File: src/rtl/mips_multicycle_fsm_pkg.sv
// ============================================================================
// Module      : mips_multicycle_fsm_pkg
// Description : Shared types and encodings for the multicycle MIPS control FSM:
//               state enum, opcode/funct constants, ALU and mux encodings, and
//               the per-state Moore control decode.
//               Compile-time switch: MIPS_MC_JUMP_EN enables the JUMP state.
// Revision    : 1.0 - initial release
// ============================================================================
`default_nettype none

package mips_multicycle_fsm_pkg;

  typedef enum logic [3:0] {
    S_FETCH  = 4'd0,
    S_DECODE = 4'd1,
    S_MEMADR = 4'd2,
    S_MEMRD  = 4'd3,
    S_MEMWB  = 4'd4,
    S_MEMWR  = 4'd5,
    S_EXEC   = 4'd6,
    S_ALUWB  = 4'd7,
    S_BRANCH = 4'd8,
    S_ADDIEX = 4'd9,
    S_ADDIWB = 4'd10,
    S_JUMP   = 4'd11
  } state_t;

  // Opcodes (instr[31:26])
  localparam logic [5:0] OP_RTYPE = 6'b000000;
  localparam logic [5:0] OP_LW    = 6'b100011;
  localparam logic [5:0] OP_SW    = 6'b101011;
  localparam logic [5:0] OP_BEQ   = 6'b000100;
  localparam logic [5:0] OP_ADDI  = 6'b001000;
  localparam logic [5:0] OP_J     = 6'b000010;

  // R-type funct codes (instr[5:0])
  localparam logic [5:0] FN_ADD = 6'b100000;
  localparam logic [5:0] FN_SUB = 6'b100010;
  localparam logic [5:0] FN_AND = 6'b100100;
  localparam logic [5:0] FN_OR  = 6'b100101;
  localparam logic [5:0] FN_SLT = 6'b101010;

  // ALU operations
  localparam logic [2:0] ALU_ADD = 3'b010;
  localparam logic [2:0] ALU_SUB = 3'b110;
  localparam logic [2:0] ALU_AND = 3'b000;
  localparam logic [2:0] ALU_OR  = 3'b001;
  localparam logic [2:0] ALU_SLT = 3'b111;

  // srcB mux
  localparam logic [1:0] SRCB_REG   = 2'b00;
  localparam logic [1:0] SRCB_FOUR  = 2'b01;
  localparam logic [1:0] SRCB_IMM   = 2'b10;
  localparam logic [1:0] SRCB_IMMSH = 2'b11;

  // next-PC mux
  localparam logic [1:0] PC_ALURES = 2'b00;
  localparam logic [1:0] PC_ALUOUT = 2'b01;
  localparam logic [1:0] PC_JUMP   = 2'b10;

  // Control bits that depend on the state alone and can be registered.
  typedef struct packed {
    logic       mem_req;
    logic       iord;
    logic       memwrite;
    logic       regwrite;
    logic       regdst;
    logic       memtoreg;
    logic       alusrca;
    logic [1:0] alusrcb;
    logic [1:0] pcsrc;
    logic [2:0] alucontrol;
    logic       pcen;
    logic       instr_done;
  } moore_ctrl_t;

  // Moore control word for a state; anything not named for a state is 0.
  function automatic moore_ctrl_t moore_ctrl(input state_t s);
    moore_ctrl_t c;
    c = '0;
    case (s)
      S_FETCH: begin
        c.mem_req    = 1'b1;
        c.alusrcb    = SRCB_FOUR;
        c.alucontrol = ALU_ADD;
      end
      S_DECODE: begin
        c.alusrcb    = SRCB_IMMSH;
        c.alucontrol = ALU_ADD;
      end
      S_MEMADR: begin
        c.alusrca    = 1'b1;
        c.alusrcb    = SRCB_IMM;
        c.alucontrol = ALU_ADD;
      end
      S_MEMRD: begin
        c.mem_req = 1'b1;
        c.iord    = 1'b1;
      end
      S_MEMWB: begin
        c.regwrite   = 1'b1;
        c.memtoreg   = 1'b1;
        c.instr_done = 1'b1;
      end
      S_MEMWR: begin
        c.mem_req  = 1'b1;
        c.iord     = 1'b1;
        c.memwrite = 1'b1;
      end
      S_EXEC: begin
        // alucontrol here comes from the funct decoder, not this word
        c.alusrca = 1'b1;
        c.alusrcb = SRCB_REG;
      end
      S_ALUWB: begin
        c.regwrite   = 1'b1;
        c.regdst     = 1'b1;
        c.instr_done = 1'b1;
      end
      S_BRANCH: begin
        c.alusrca    = 1'b1;
        c.alusrcb    = SRCB_REG;
        c.alucontrol = ALU_SUB;
        c.pcsrc      = PC_ALUOUT;
        c.instr_done = 1'b1;
      end
      S_ADDIEX: begin
        c.alusrca    = 1'b1;
        c.alusrcb    = SRCB_IMM;
        c.alucontrol = ALU_ADD;
      end
      S_ADDIWB: begin
        c.regwrite   = 1'b1;
        c.instr_done = 1'b1;
      end
`ifdef MIPS_MC_JUMP_EN
      S_JUMP: begin
        c.pcsrc      = PC_JUMP;
        c.pcen       = 1'b1;
        c.instr_done = 1'b1;
      end
`endif
      default: ;
    endcase
    return c;
  endfunction

endpackage

`default_nettype wire

File: src/rtl/mips_multicycle_fsm_alu_decoder.sv
// ============================================================================
// Module      : mips_alu_decoder
// Description : R-type funct to ALU operation decode; flags unsupported funct
//               codes (which fall back to add).
// Revision    : 1.0 - initial release
// ============================================================================
`default_nettype none

module mips_alu_decoder
  import mips_multicycle_fsm_pkg::*;
(
  input  logic [5:0] funct,
  output logic [2:0] alucontrol,
  output logic       funct_illegal
);

  // Table lookup of the five supported R-type operations
  always_comb begin
    alucontrol    = ALU_ADD;
    funct_illegal = 1'b0;
    case (funct)
      FN_ADD:  alucontrol = ALU_ADD;
      FN_SUB:  alucontrol = ALU_SUB;
      FN_AND:  alucontrol = ALU_AND;
      FN_OR:   alucontrol = ALU_OR;
      FN_SLT:  alucontrol = ALU_SLT;
      default: funct_illegal = 1'b1;
    endcase
  end

endmodule

`default_nettype wire

File: src/rtl/mips_multicycle_fsm.sv
// ============================================================================
// Module      : mips_multicycle_fsm
// Description : Control FSM for a multicycle MIPS datapath sharing one memory
//               port between instruction fetch and data access. Moore control
//               bits are registered alongside the state; memory-handshake,
//               branch and decode-dependent bits are combinational.
//               Compile-time switch: MIPS_MC_JUMP_EN (j instruction support).
// Revision    : 1.0 - initial release
// ============================================================================
`default_nettype none

module mips_multicycle_fsm
  import mips_multicycle_fsm_pkg::*;
#(
  parameter int STATE_W = 4   // must be >= 4 to hold every state
) (
  input  logic               clk,
  input  logic               rst_n,
  input  logic [5:0]         opcode,
  input  logic [5:0]         funct,
  input  logic               zero,
  input  logic               mem_ready,
  output logic               mem_req,
  output logic               iord,
  output logic               memwrite,
  output logic               irwrite,
  output logic               regwrite,
  output logic               regdst,
  output logic               memtoreg,
  output logic               alusrca,
  output logic [1:0]         alusrcb,
  output logic [1:0]         pcsrc,
  output logic               pcen,
  output logic [2:0]         alucontrol,
  output logic               instr_done,
  output logic               illegal,
  output logic [STATE_W-1:0] state_o
);

  state_t      state_q, state_d;
  moore_ctrl_t ctrl_q, ctrl_d;
  logic        opcode_illegal;
  logic [2:0]  exec_alu;
  logic        funct_illegal;
  logic        in_fetch, in_decode, in_exec, in_branch, in_memwr;

  mips_alu_decoder u_alu_decoder (
    .funct         (funct),
    .alucontrol    (exec_alu),
    .funct_illegal (funct_illegal)
  );

  // Next-state selection; the control word for the next state is precomputed
  // so the registered outputs line up with the state they belong to.
  always_comb begin
    state_d        = S_FETCH;
    opcode_illegal = 1'b0;
    case (state_q)
      S_FETCH:  state_d = mem_ready ? S_DECODE : S_FETCH;
      S_DECODE: begin
        case (opcode)
          OP_LW, OP_SW: state_d = S_MEMADR;
          OP_RTYPE:     state_d = S_EXEC;
          OP_BEQ:       state_d = S_BRANCH;
          OP_ADDI:      state_d = S_ADDIEX;
`ifdef MIPS_MC_JUMP_EN
          OP_J:         state_d = S_JUMP;
`endif
          default: begin
            state_d        = S_FETCH;
            opcode_illegal = 1'b1;
          end
        endcase
      end
      S_MEMADR: state_d = (opcode == OP_LW) ? S_MEMRD : S_MEMWR;
      S_MEMRD:  state_d = mem_ready ? S_MEMWB : S_MEMRD;
      S_MEMWB:  state_d = S_FETCH;
      S_MEMWR:  state_d = mem_ready ? S_FETCH : S_MEMWR;
      S_EXEC:   state_d = S_ALUWB;
      S_ALUWB:  state_d = S_FETCH;
      S_BRANCH: state_d = S_FETCH;
      S_ADDIEX: state_d = S_ADDIWB;
      S_ADDIWB: state_d = S_FETCH;
`ifdef MIPS_MC_JUMP_EN
      S_JUMP:   state_d = S_FETCH;
`endif
      // unused encodings recover to FETCH
      default:  state_d = S_FETCH;
    endcase
    ctrl_d = moore_ctrl(state_d);
  end

  // State register and registered Moore outputs; reset drops straight to FETCH
  always_ff @(posedge clk or negedge rst_n) begin
    if (!rst_n) begin
      state_q <= S_FETCH;
      ctrl_q  <= moore_ctrl(S_FETCH);
    end else begin
      state_q <= state_d;
      ctrl_q  <= ctrl_d;
    end
  end

  // State flags for the input-dependent outputs
  always_comb begin
    in_fetch  = (state_q == S_FETCH);
    in_decode = (state_q == S_DECODE);
    in_exec   = (state_q == S_EXEC);
    in_branch = (state_q == S_BRANCH);
    in_memwr  = (state_q == S_MEMWR);
  end

  assign mem_req    = ctrl_q.mem_req;
  assign iord       = ctrl_q.iord;
  assign memwrite   = ctrl_q.memwrite;
  assign regwrite   = ctrl_q.regwrite;
  assign regdst     = ctrl_q.regdst;
  assign memtoreg   = ctrl_q.memtoreg;
  assign alusrca    = ctrl_q.alusrca;
  assign alusrcb    = ctrl_q.alusrcb;
  assign pcsrc      = ctrl_q.pcsrc;
  assign alucontrol = in_exec ? exec_alu : ctrl_q.alucontrol;

  // The fetch completion strobes are held off while reset is asserted so no
  // PC/IR update happens before the first post-reset edge.
  assign irwrite    = in_fetch & mem_ready & rst_n;
  assign pcen       = ctrl_q.pcen | (in_fetch & mem_ready & rst_n) | (in_branch & zero);
  assign instr_done = ctrl_q.instr_done | (in_memwr & mem_ready);
  assign illegal    = (in_decode & opcode_illegal) | (in_exec & funct_illegal);
  assign state_o    = STATE_W'(state_q);

endmodule

`default_nettype wire

File: config.mk
export PLATFORM = asap7
export DESIGN_NAME = mips_multicycle_fsm
export DESIGN_NICKNAME = d
export VERILOG_FILES = /design/src/rtl/mips_multicycle_fsm_pkg.sv /design/src/rtl/mips_multicycle_fsm_alu_decoder.sv /design/src/rtl/mips_multicycle_fsm.sv
export SDC_FILE = /design/constraint.sdc
export NUM_CORES = 1
export LEC_CHECK = 0
export BUFFER_PORTS_ARGS = -buffer_cell BUFx2_ASAP7_75t_R
export CORE_MARGIN = 1.2
export CORE_UTILIZATION = 25
export CORNER = TC
export CTS_CLUSTER_SIZE = 40
export DETAILED_ROUTE_END_ITERATION = 16
export HOLD_SLACK_MARGIN = 10.0
export PLACE_DENSITY = 0.57
export SLEW_MARGIN = 10
export SYNTH_ARGS = -nofsm -noshare
export SYNTH_HDL_FRONTEND = slang
export SYNTH_SLANG_ARGS = --single-unit
export TNS_END_PERCENT = 20
File: constraint.sdc
# times in ps, capacitances in fF
create_clock -name clk -period 440 [get_ports clk]
set_input_delay 66 -clock clk [delete_from_list [all_inputs] [get_ports clk]]
set_output_delay 66 -clock clk [all_outputs]
set_load 0.5 [all_outputs]
==> impl_metrics.ini, run 1 <==
[timing]
slew-limit-headroom_pct = 67.5
clock_skew_ps = 3.10
smallest_hold_slack_ps = 24.6
post_layout_minimum_cycle_time_ps = 395
max_freq_mhz = 2530
timing_worst_slew_pin_value_ps = 104
final.period_utilization_pct = 89.7
finalSetupViolCount = 0
timing.final.max_slew_violations = 0
timing.setup.tns_ps = 0
rsz0062_at_grt = no
report.final.hold_viol_count = 0

[logic_synthesis]
synthSimpleGateAreaFrac_pct = 35.5
synthesis.yosys.warnings = 1
post_synth_instance_area_um2 = 17.2
avgSynthCellArea_um2 = 0.123
seq_area_frac_synth_pct = 35.2
asr_flop_ratio_synth_pct = 100
gate_count_after_technology_mapping = 140
main_combinational_cell_family_by_area_after_synthesis = simple AND/OR/NAND/NOR gates
synth_compound_area_share_pct = 14.0
synth.ff_latch_count = 16
synth_xor_xnor_area_share_pct = 0.930
synth.distinct_cells = 34
yosys.area_share.adder_pct = 0
top_ff_cell_synth = DFFASRHQNx1_ASAP7_75t_R

[die]
floorplan.initialDensity_pct = 25.8
chipWidth_um = 10.7
die_height_um = 10.7
floorplan.core_area_um2 = 66.9
placementRows = 30
floorplan.die_area_um2 = 115
ioPinCount = 38

[critical_path]
setup.worst_path.start = state_o[0]
critical_path_class = flip-flop to output port
timing.critical_path.slowest_cell_delay_ps = 92
critical-path-slowest-cell = DFFASRHQNx1_ASAP7_75t_R
worst_setup_path_end_kind = output port
buffer_and_inverter_count_on_the_worst_path = 2
critPathLaunchType = flip-flop
timing.critical_path.required_ps = 374
timing.rr.start = state_o[0]
cp_max_fo = 11
cp_cell_sequence = INVx2 -> OR4x2 -> OR5x1 -> OAI21x1 -> BUFx2
critPathArrivalTime_ps = 329
crit_family = simple AND/OR/NAND/NOR gates

[power_and_ir_drop]
cellLeakagePower_nw = 16.8
internal_power_mw = 0.0628
power.combinational.fraction_pct = 33.2
switching_fraction_of_total_power_pct = 34.9
net-switching-power_mw = 0.0336
clock_power_share_pct = 29.4
seq_power_share_pct = 37.4
vdd_drop_max_mv = 1.27
p_per_area_nw_per_um2 = 4450

[routing]
wl_per_cell_um = 1.57
num_vias = 1402
detailedRoute.firstIterationViolations = 28
finalWirelength_um = 384
drt-pass1-iter-count = 2
vias_per_cell = 5.72
post-route-drc-count = 0
postRouteAntennaNets = 0

[place]
final_replace_weighted_congestion = 0.503
port_buffers = 36
dp_wirelength_um = 310

[status]
run_status = finished, final reports clean

[grt]
globalRouteTotalUtil_pct = 4.13
vias_in_the_first_global_route = 1269
pin_count_of_the_biggest_net_entering_global_routing = 18
first_pass_grt_wire_length_um = 595
grt_overflow = 0

[cts]
h_tree_levels = 1
cts_setup_buffers = 0
clkSlewWorstSetupHoldPaths_ps = 29
hold_bufs_at_cts = 0
cts-buffers-inserted = 3
cts.root.buffer_cell = BUFx2_ASAP7_75t_R
clock_tree_from_tritoncts = done
cts_repair_resize_count = 0
clkLatencyLatePin_ps = 44
cts_num_sinks = 16
cts.path.max_buffers = 2

[layout]
area_delta_synth_final_pct = 25.7
fillerInstances = 361
antenna-diode-count = 0
drive_gt1_share_pct = 35.7
net_count_of_the_finished_layout = 202
largest_register_ff_count = 4

[min_path]
hold_path_class = primary input to asynchronous set/reset pin

[run]
max-cap-violations = 0
## per-stage QoR
| stage | utilization, % | cells | area (um^2) | total power [mW] | setup WS (ps) |
|---|---|---|---|---|---|
| 2_1_floorplan | - | 155 | 17.9 | 0.0609 | 156 |
| 3_3_place_gp | 31.8 | 241 | 21.3 | 0.0693 | 103 |
| 3_5_place_dp | 31.8 | 241 | 21.3 | 0.0694 | 100 |
| 4_1_cts | 32.4 | 245 | 21.7 | 0.0974 | 45.9 |
| 5_1_grt | 32.4 | 245 | 21.7 | 0.101 | 33.0 |
| 6_report | 32.4 | 245 | 21.7 | 0.0965 | 45.3 |
## logic make-up (layout without fill, tap and decap cells)
group / after synthesis / in the layout
compound gates: 20 / 20
simple gates: 63 / 63
buf+inv: 38 / 68
xor+xnor: 1 / 1
other cells: 2 / 17
flops: 16 / 16
## metal layers
layer  part of all wire (%)  global-route usage (%)  routed length (um)
M6                        0                       0                   0
M7                        0                       0                   0
M4                      9.6                    1.36                  37
M5                      5.2                    1.82                  20
M3                       47                    7.64                 180
M2                       38                    9.36                 145
## power by group through the flow
stage | Clock, mW | Combinational (mW) | Sequential, mW
finish | 0.0284 | 0.0320 | 0.0361
global route | 0.0303 | 0.0341 | 0.0364
CTS | 0.0289 | 0.0324 | 0.0361
detailed placement | 0 | 0.0323 | 0.0371
global placement | 0 | 0.0322 | 0.0371
floorplan | 0 | 0.0261 | 0.0349
## synthesized netlist by cell type, types with 2 or more instances
cell type / number / area [um^2]
INVx1_ASAP7_75t_R: 24 / 1.05
DFFASRHQNx1_ASAP7_75t_R: 16 / 6.07
AND3x1_ASAP7_75t_R: 10 / 0.875
NAND2x1_ASAP7_75t_R: 10 / 0.875
OR3x1_ASAP7_75t_R: 8 / 0.700
OR2x2_ASAP7_75t_R: 6 / 0.525
OR4x1_ASAP7_75t_R: 6 / 0.612
AND2x2_ASAP7_75t_R: 5 / 0.437
AO21x1_ASAP7_75t_R: 5 / 0.437
OR5x1_ASAP7_75t_R: 5 / 0.583
AND4x1_ASAP7_75t_R: 4 / 0.408
BUFx2_ASAP7_75t_R: 4 / 0.292
OA21x2_ASAP7_75t_R: 4 / 0.408
AND5x1_ASAP7_75t_R: 3 / 0.350
BUFx3_ASAP7_75t_R: 3 / 0.262
BUFx6f_ASAP7_75t_R: 3 / 0.437
AO31x2_ASAP7_75t_R: 2 / 0.467
AO32x1_ASAP7_75t_R: 2 / 0.233
AOI21x1_ASAP7_75t_R: 2 / 0.233
INVx2_ASAP7_75t_R: 2 / 0.117
INVx6_ASAP7_75t_R: 2 / 0.233
NOR2x1_ASAP7_75t_R: 2 / 0.175
## area by class of cell
class                      instances  area [um^2]  area share, %
inverter                          28         1.40           6.46
sequential                        16         6.07           28.0
timing repair buffer              36         2.62           12.1
clock buffer                       4        0.394           1.82
tie                               17        0.744           3.43
multi-input combinational         84         8.70           40.1
tap                               60         1.75           8.07
## worst paths after layout
check	endpoint	slack, ps	depth (start not counted)
worst max-delay path	alucontrol[2]	45	5
worst min-delay path	regdst	25	1
worst max register to register	iord	119	6
worst min register to register	memtoreg	106	1
max in group asynchronous	alusrcb[0]	365	1
min in group clk	state_o[0]	67	3
## placed cells by master, fill, tap and decap left out, types with 2 or more instances in the layout
cell                     count
TIEHIx1_ASAP7_75t_R         16
OR4x1_ASAP7_75t_R            6
INVx2_ASAP7_75t_R            2
AND3x1_ASAP7_75t_R          10
AO32x1_ASAP7_75t_R           2
DFFASRHQNx1_ASAP7_75t_R     16
INVx6_ASAP7_75t_R            2
AO21x1_ASAP7_75t_R           5
AND4x1_ASAP7_75t_R           4
OR5x1_ASAP7_75t_R            5
NOR2x1_ASAP7_75t_R           2
AO31x2_ASAP7_75t_R           2
INVx1_ASAP7_75t_R           24
OR3x1_ASAP7_75t_R            8
BUFx2_ASAP7_75t_R           39
OR2x2_ASAP7_75t_R            6
OA21x2_ASAP7_75t_R           4
AOI21x1_ASAP7_75t_R          2
AND5x1_ASAP7_75t_R           3
AND2x2_ASAP7_75t_R           5
NAND2x1_ASAP7_75t_R         10
## worst register-to-register path, stage by stage (launching register included)
cell and delay [ps]:
DFFASRHQNx1_ASAP7_75t_R 92, INVx2_ASAP7_75t_R 37, OR4x2_ASAP7_75t_R 69, INVx6_ASAP7_75t_R 19, NOR2x2_ASAP7_75t_R 14, OA211x2_ASAP7_75t_R 47
AO32x2_ASAP7_75t_R 41
(Power assumes the default switching activity.)
==> run 2, diff against run 1 <==
==> constraint.sdc (replaced) <==
# times in ps, capacitances in fF
create_clock -name clk -period 430 [get_ports clk]
set_input_delay 64.5 -clock clk [delete_from_list [all_inputs] [get_ports clk]]
set_output_delay 64.5 -clock clk [all_outputs]
set_load 0.5 [all_outputs]
==> impl_metrics.ini, run 2 (synthesis results as in run 1) <==
[status]
run_status = finished, final reports clean

[timing]
timing.final.max_slew_violations = 0
final.period_utilization_pct = 91.4
max_freq_mhz = 2550
finalSetupViolCount = 0
timing.setup.tns_ps = 0
slew-limit-headroom_pct = 67.2
timing_worst_slew_pin_value_ps = 105
post_layout_minimum_cycle_time_ps = 393
report.final.hold_viol_count = 0
clock_skew_ps = 3.53
smallest_hold_slack_ps = 22.5
rsz0062_at_grt = no

[layout]
ff_latch_area_um2 = 6.07
finish.utilization_pct = 32.4
area_delta_synth_final_pct = 25.7
antenna-diode-count = 0
final_common_cell = BUFx2_ASAP7_75t_R
largest_register_ff_count = 4
final_cell_mix = BUFx2_ASAP7_75t_R (39), INVx1_ASAP7_75t_R (24), DFFASRHQNx1_ASAP7_75t_R (16), TIEHIx1_ASAP7_75t_R (16)
post_layout_nonfiller_instances = 245
total_area_of_multi_input_combinational_cells_um2 = 8.70
drive_gt1_share_pct = 35.7
layout.cell_area.non_filler_um2 = 21.7
net_count_of_the_finished_layout = 202
fillerInstances = 366

[power_and_ir_drop]
seq_power_share_pct = 37.3
vdd_drop_max_mv = 1.32
cellLeakagePower_nw = 16.8
p_per_area_nw_per_um2 = 4570
switching_fraction_of_total_power_pct = 35.1
power.combinational.fraction_pct = 33.0
clock_power_share_pct = 29.8
internal_power_mw = 0.0643
net-switching-power_mw = 0.0348

[die]
die_height_um = 10.7
floorplan.die_area_um2 = 115
floorplan.initialDensity_pct = 25.8
placementRows = 30
ioPinCount = 38
chipWidth_um = 10.7
floorplan.core_area_um2 = 66.9

[critical_path]
worst_setup_path_end_kind = output port
timing.critical_path.required_ps = 366
regToRegSetupSlack_ps = 111
critPathLaunchType = flip-flop
critPathArrivalTime_ps = 328
cp_max_fo = 11
critical_path_class = flip-flop to output port

[cts]
h_tree_levels = 1
cts.path.max_buffers = 2
cts_num_sinks = 16
cts_setup_buffers = 0
clkSlewWorstSetupHoldPaths_ps = 30
cts-buffers-inserted = 3
cts_repair_resize_count = 0
hold_bufs_at_cts = 0
clkLatencyLatePin_ps = 44
clock_tree_from_tritoncts = done
cts.root.buffer_cell = BUFx2_ASAP7_75t_R

[routing]
wl_per_cell_um = 1.56
detailedRoute.firstIterationViolations = 12
vias_per_cell = 5.56
finalWirelength_um = 383
post-route-drc-count = 0
drt-pass1-iter-count = 3
num_vias = 1363
postRouteAntennaNets = 0

[min_path]
hold_path_class = primary input to asynchronous set/reset pin

[place]
final_replace_weighted_congestion = 0.513
dp_wirelength_um = 314
port_buffers = 36
postPlaceCellArea_um2 = 21.3
cell_count_after_placement = 241

[grt]
pin_count_of_the_biggest_net_entering_global_routing = 18
grt_overflow = 0
m4_usage_pct = 1.72
global_route.usage.m3_pct = 7.86
first_pass_grt_wire_length_um = 612
globalRouteTotalUtil_pct = 4.22
m2_usage_pct = 9.20
vias_in_the_first_global_route = 1291
busiest_layer = M2

[run]
max-cap-violations = 0
## run 2: cell counts in the layout (fill, tap and decap cells not counted)
No cell type changed its count.
## run 2: area by class of cell
class,instances,area share (%)
Clock buffer,4,1.82
Inverter,28,6.46
Multi-Input combinational cell,84,40.1
Sequential cell,16,28.0
Tap cell,60,8.07
Tie cell,17,3.43
Timing Repair Buffer,36,12.1
## run 2: final timing paths
check,start,endpoint,cells past startpoint
min in group clk,opcode[2],state_o[0],3
max in group asynchronous,rst_n,alusrcb[0],1
min,rst_n,regwrite,1
max reg2reg,state_o[0],iord,6
max,state_o[0],alucontrol[2],5
min reg2reg,state_o[2],memtoreg,1
## run 2: layer usage
metal / share of wire [%] / routed length (um)
M7: 0 / 0
M6: 0 / 0
M5: 5.7 / 22
M4: 9.4 / 36
M3: 46 / 178
M2: 38 / 146
## run 2: worst max-delay path, cell delays in order, from the launching register on
cell and delay [ps]:
DFFASRHQNx1_ASAP7_75t_R 92, INVx2_ASAP7_75t_R 36, OR4x2_ASAP7_75t_R 69, OR5x1_ASAP7_75t_R 56
OAI21x1_ASAP7_75t_R 10, BUFx2_ASAP7_75t_R 20
## run 2: per-stage QoR
stage	worst slack, ps	power [mW]
after detailed placement	92.0	0.0709
after CTS	37.2	0.0996
after global placement	94.4	0.0709
after global routing	26.1	0.103
after floorplan	148	0.0624
final	37.1	0.0991
## run 2: power by group through the flow
stage	registers, mW	clock network (mW)	logic [mW]
detailed placement	0.0379	0	0.0330
finish	0.0369	0.0295	0.0327
floorplan	0.0357	0	0.0267
CTS	0.0369	0.0296	0.0331
global placement	0.0379	0	0.0330
global route	0.0372	0.0312	0.0350
==> run 3, diff against run 2 <==
--- a/config.mk
+++ b/config.mk
@@ -9,6 +9,7 @@
 export CORE_MARGIN = 1.2
 export CORE_UTILIZATION = 25
 export CORNER = TC
+export CTS_BUF_LIST = BUFx4_ASAP7_75t_R BUFx8_ASAP7_75t_R BUFx16f_ASAP7_75t_R
 export CTS_CLUSTER_SIZE = 40
 export DETAILED_ROUTE_END_ITERATION = 16
 export HOLD_SLACK_MARGIN = 10.0
==> impl_metrics.ini, run 3 (synthesis results as in run 1) <==
[status]
run_status = finished, final reports clean

[routing]
wl_per_cell_um = 1.56
detailedRoute.firstIterationViolations = 12
wl_m4_um = 36
num_vias = 1370
post-route-drc-count = 0
wl_m2_um = 145
drt-pass1-iter-count = 2
finalWirelength_um = 383
vias_per_cell = 5.59
routed-wl-m3_um = 179
postRouteAntennaNets = 0

[timing]
clock_skew_ps = 2.01
slew-limit-headroom_pct = 67.5
post_layout_minimum_cycle_time_ps = 396
rsz0062_at_grt = no
timing.setup.tns_ps = 0
report.final.hold_viol_count = 0
timing_worst_slew_pin_value_ps = 104
max_freq_mhz = 2520
postLayoutSetupSlackWorst_ps = 33.9
final.period_utilization_pct = 92.1
timing.final.max_slew_violations = 0
finalSetupViolCount = 0

[die]
floorplan.die_area_um2 = 115
floorplan.core_area_um2 = 66.9
chipWidth_um = 10.7
ioPinCount = 38
placementRows = 30
floorplan.initialDensity_pct = 25.8
die_height_um = 10.7

[run]
max-cap-violations = 0

[cts]
clock_tree_from_tritoncts = done
cts-buffers-inserted = 3
cts_num_sinks = 16
cts_setup_buffers = 0
clkSlewWorstSetupHoldPaths_ps = 20
cts.root.buffer_cell = BUFx4_ASAP7_75t_R
cts_repair_resize_count = 0
cts.path.max_buffers = 2
h_tree_levels = 1
clkLatencyLatePin_ps = 50
hold_bufs_at_cts = 0

[grt]
globalRouteTotalUtil_pct = 4.24
grt_overflow = 0
vias_in_the_first_global_route = 1295
pin_count_of_the_biggest_net_entering_global_routing = 18
first_pass_grt_wire_length_um = 615

[min_path]
hold_path_class = primary input to asynchronous set/reset pin

[critical_path]
critPathLaunchType = flip-flop
worst_setup_path_end_kind = output port
critical-path-slowest-cell = DFFASRHQNx1_ASAP7_75t_R
critical_path_class = flip-flop to output port
timing.critical_path.slowest_cell_delay_ps = 89
cp_cell_sequence = INVx2 -> OR4x2 -> OR5x1 -> OAI21x1 -> BUFx2
timing.critical_path.required_ps = 366
critPathArrivalTime_ps = 332
cp_max_fo = 11

[layout]
area_delta_synth_final_pct = 26.2
fillerInstances = 363
net_count_of_the_finished_layout = 202
drive_gt1_share_pct = 35.7
final_cell_mix = BUFx2_ASAP7_75t_R (36), INVx1_ASAP7_75t_R (24), DFFASRHQNx1_ASAP7_75t_R (16), TIEHIx1_ASAP7_75t_R (16)
ff_latch_area_um2 = 6.07
largest_register_ff_count = 4
final_common_cell = BUFx2_ASAP7_75t_R
antenna-diode-count = 0
total_area_of_multi_input_combinational_cells_um2 = 8.70

[place]
dpl_worst_slack_ps = 92.0
port_buffers = 36
final_replace_weighted_congestion = 0.513
dp_wirelength_um = 314

[power_and_ir_drop]
vdd_drop_max_mv = 1.43
p_per_area_nw_per_um2 = 4790
cellLeakagePower_nw = 16.9
[run 3: cell types whose count changed in the layout (fill, tap and decap cells not counted)]
cell,before,now
BUFx2_ASAP7_75t_R,39,36
BUFx4_ASAP7_75t_R,0,3
[run 3: worst paths after layout]
path                                 start       endpoint  slack, ps  cells past startpoint
max in group asynchronous            rst_n     alusrcb[0]        362                      1
worst min register to register  state_o[2]       memtoreg        107                      1
worst min-delay path                 rst_n       regwrite         19                      1
worst max register to register  state_o[0]           iord        111                      6
worst max-delay path            state_o[0]  alucontrol[2]         34                      5
min in group clk                 opcode[2]     state_o[0]         63                      3
[run 3: critical path: cells and delay by family, from the launching register on]
kind / cells / cell delay [ps]
buffers and inverters: 2 / 56
DFF: 1 / 89
AOI/OAI and AO/OA: 1 / 10
and+or+nand+nor: 2 / 124
[run 3: through the flow]
step / total power [mW] / instance area, um^2 / util [%] / hold slack, ps / std cells
floorplan: 0.0624 / 17.9 / - / 37.8 / 155
global placement: 0.0709 / 21.3 / 31.8 / 76.9 / 241
detailed placement: 0.0709 / 21.3 / 31.8 / 77.3 / 241
CTS: 0.105 / 21.8 / 32.5 / 19.8 / 245
global route: 0.109 / 21.8 / 32.5 / 20.9 / 245
finish: 0.104 / 21.8 / 32.5 / 18.8 / 245
[run 3: cell type report]
type | count | share of cell area, %
tie | 17 | 3.42
tap | 60 | 8.04
inverter | 28 | 6.43
sequential | 16 | 27.9
clock buffer | 4 | 2.21
multi-input combinational | 84 | 40.0
timing repair buffer | 36 | 12.1
[run 3: where the power goes]
group	switching (mW)	internal, mW	leakage, nW
logic	0.0168	0.0158	13.8
clock network	0.0143	0.0204	0.597
registers	0.00341	0.0336	2.49
total	0.0345	0.0698	16.9
[run 3: layer usage]
metal  global-route usage, %  share of wire, %  vias up
M7                         0                 0        -
M6                         0                 0        0
M5                      1.86               5.7        0
M4                      1.72               9.4       19
M3                      7.94                47       78
M2                      9.20                38      723
M1                         -                 -      550
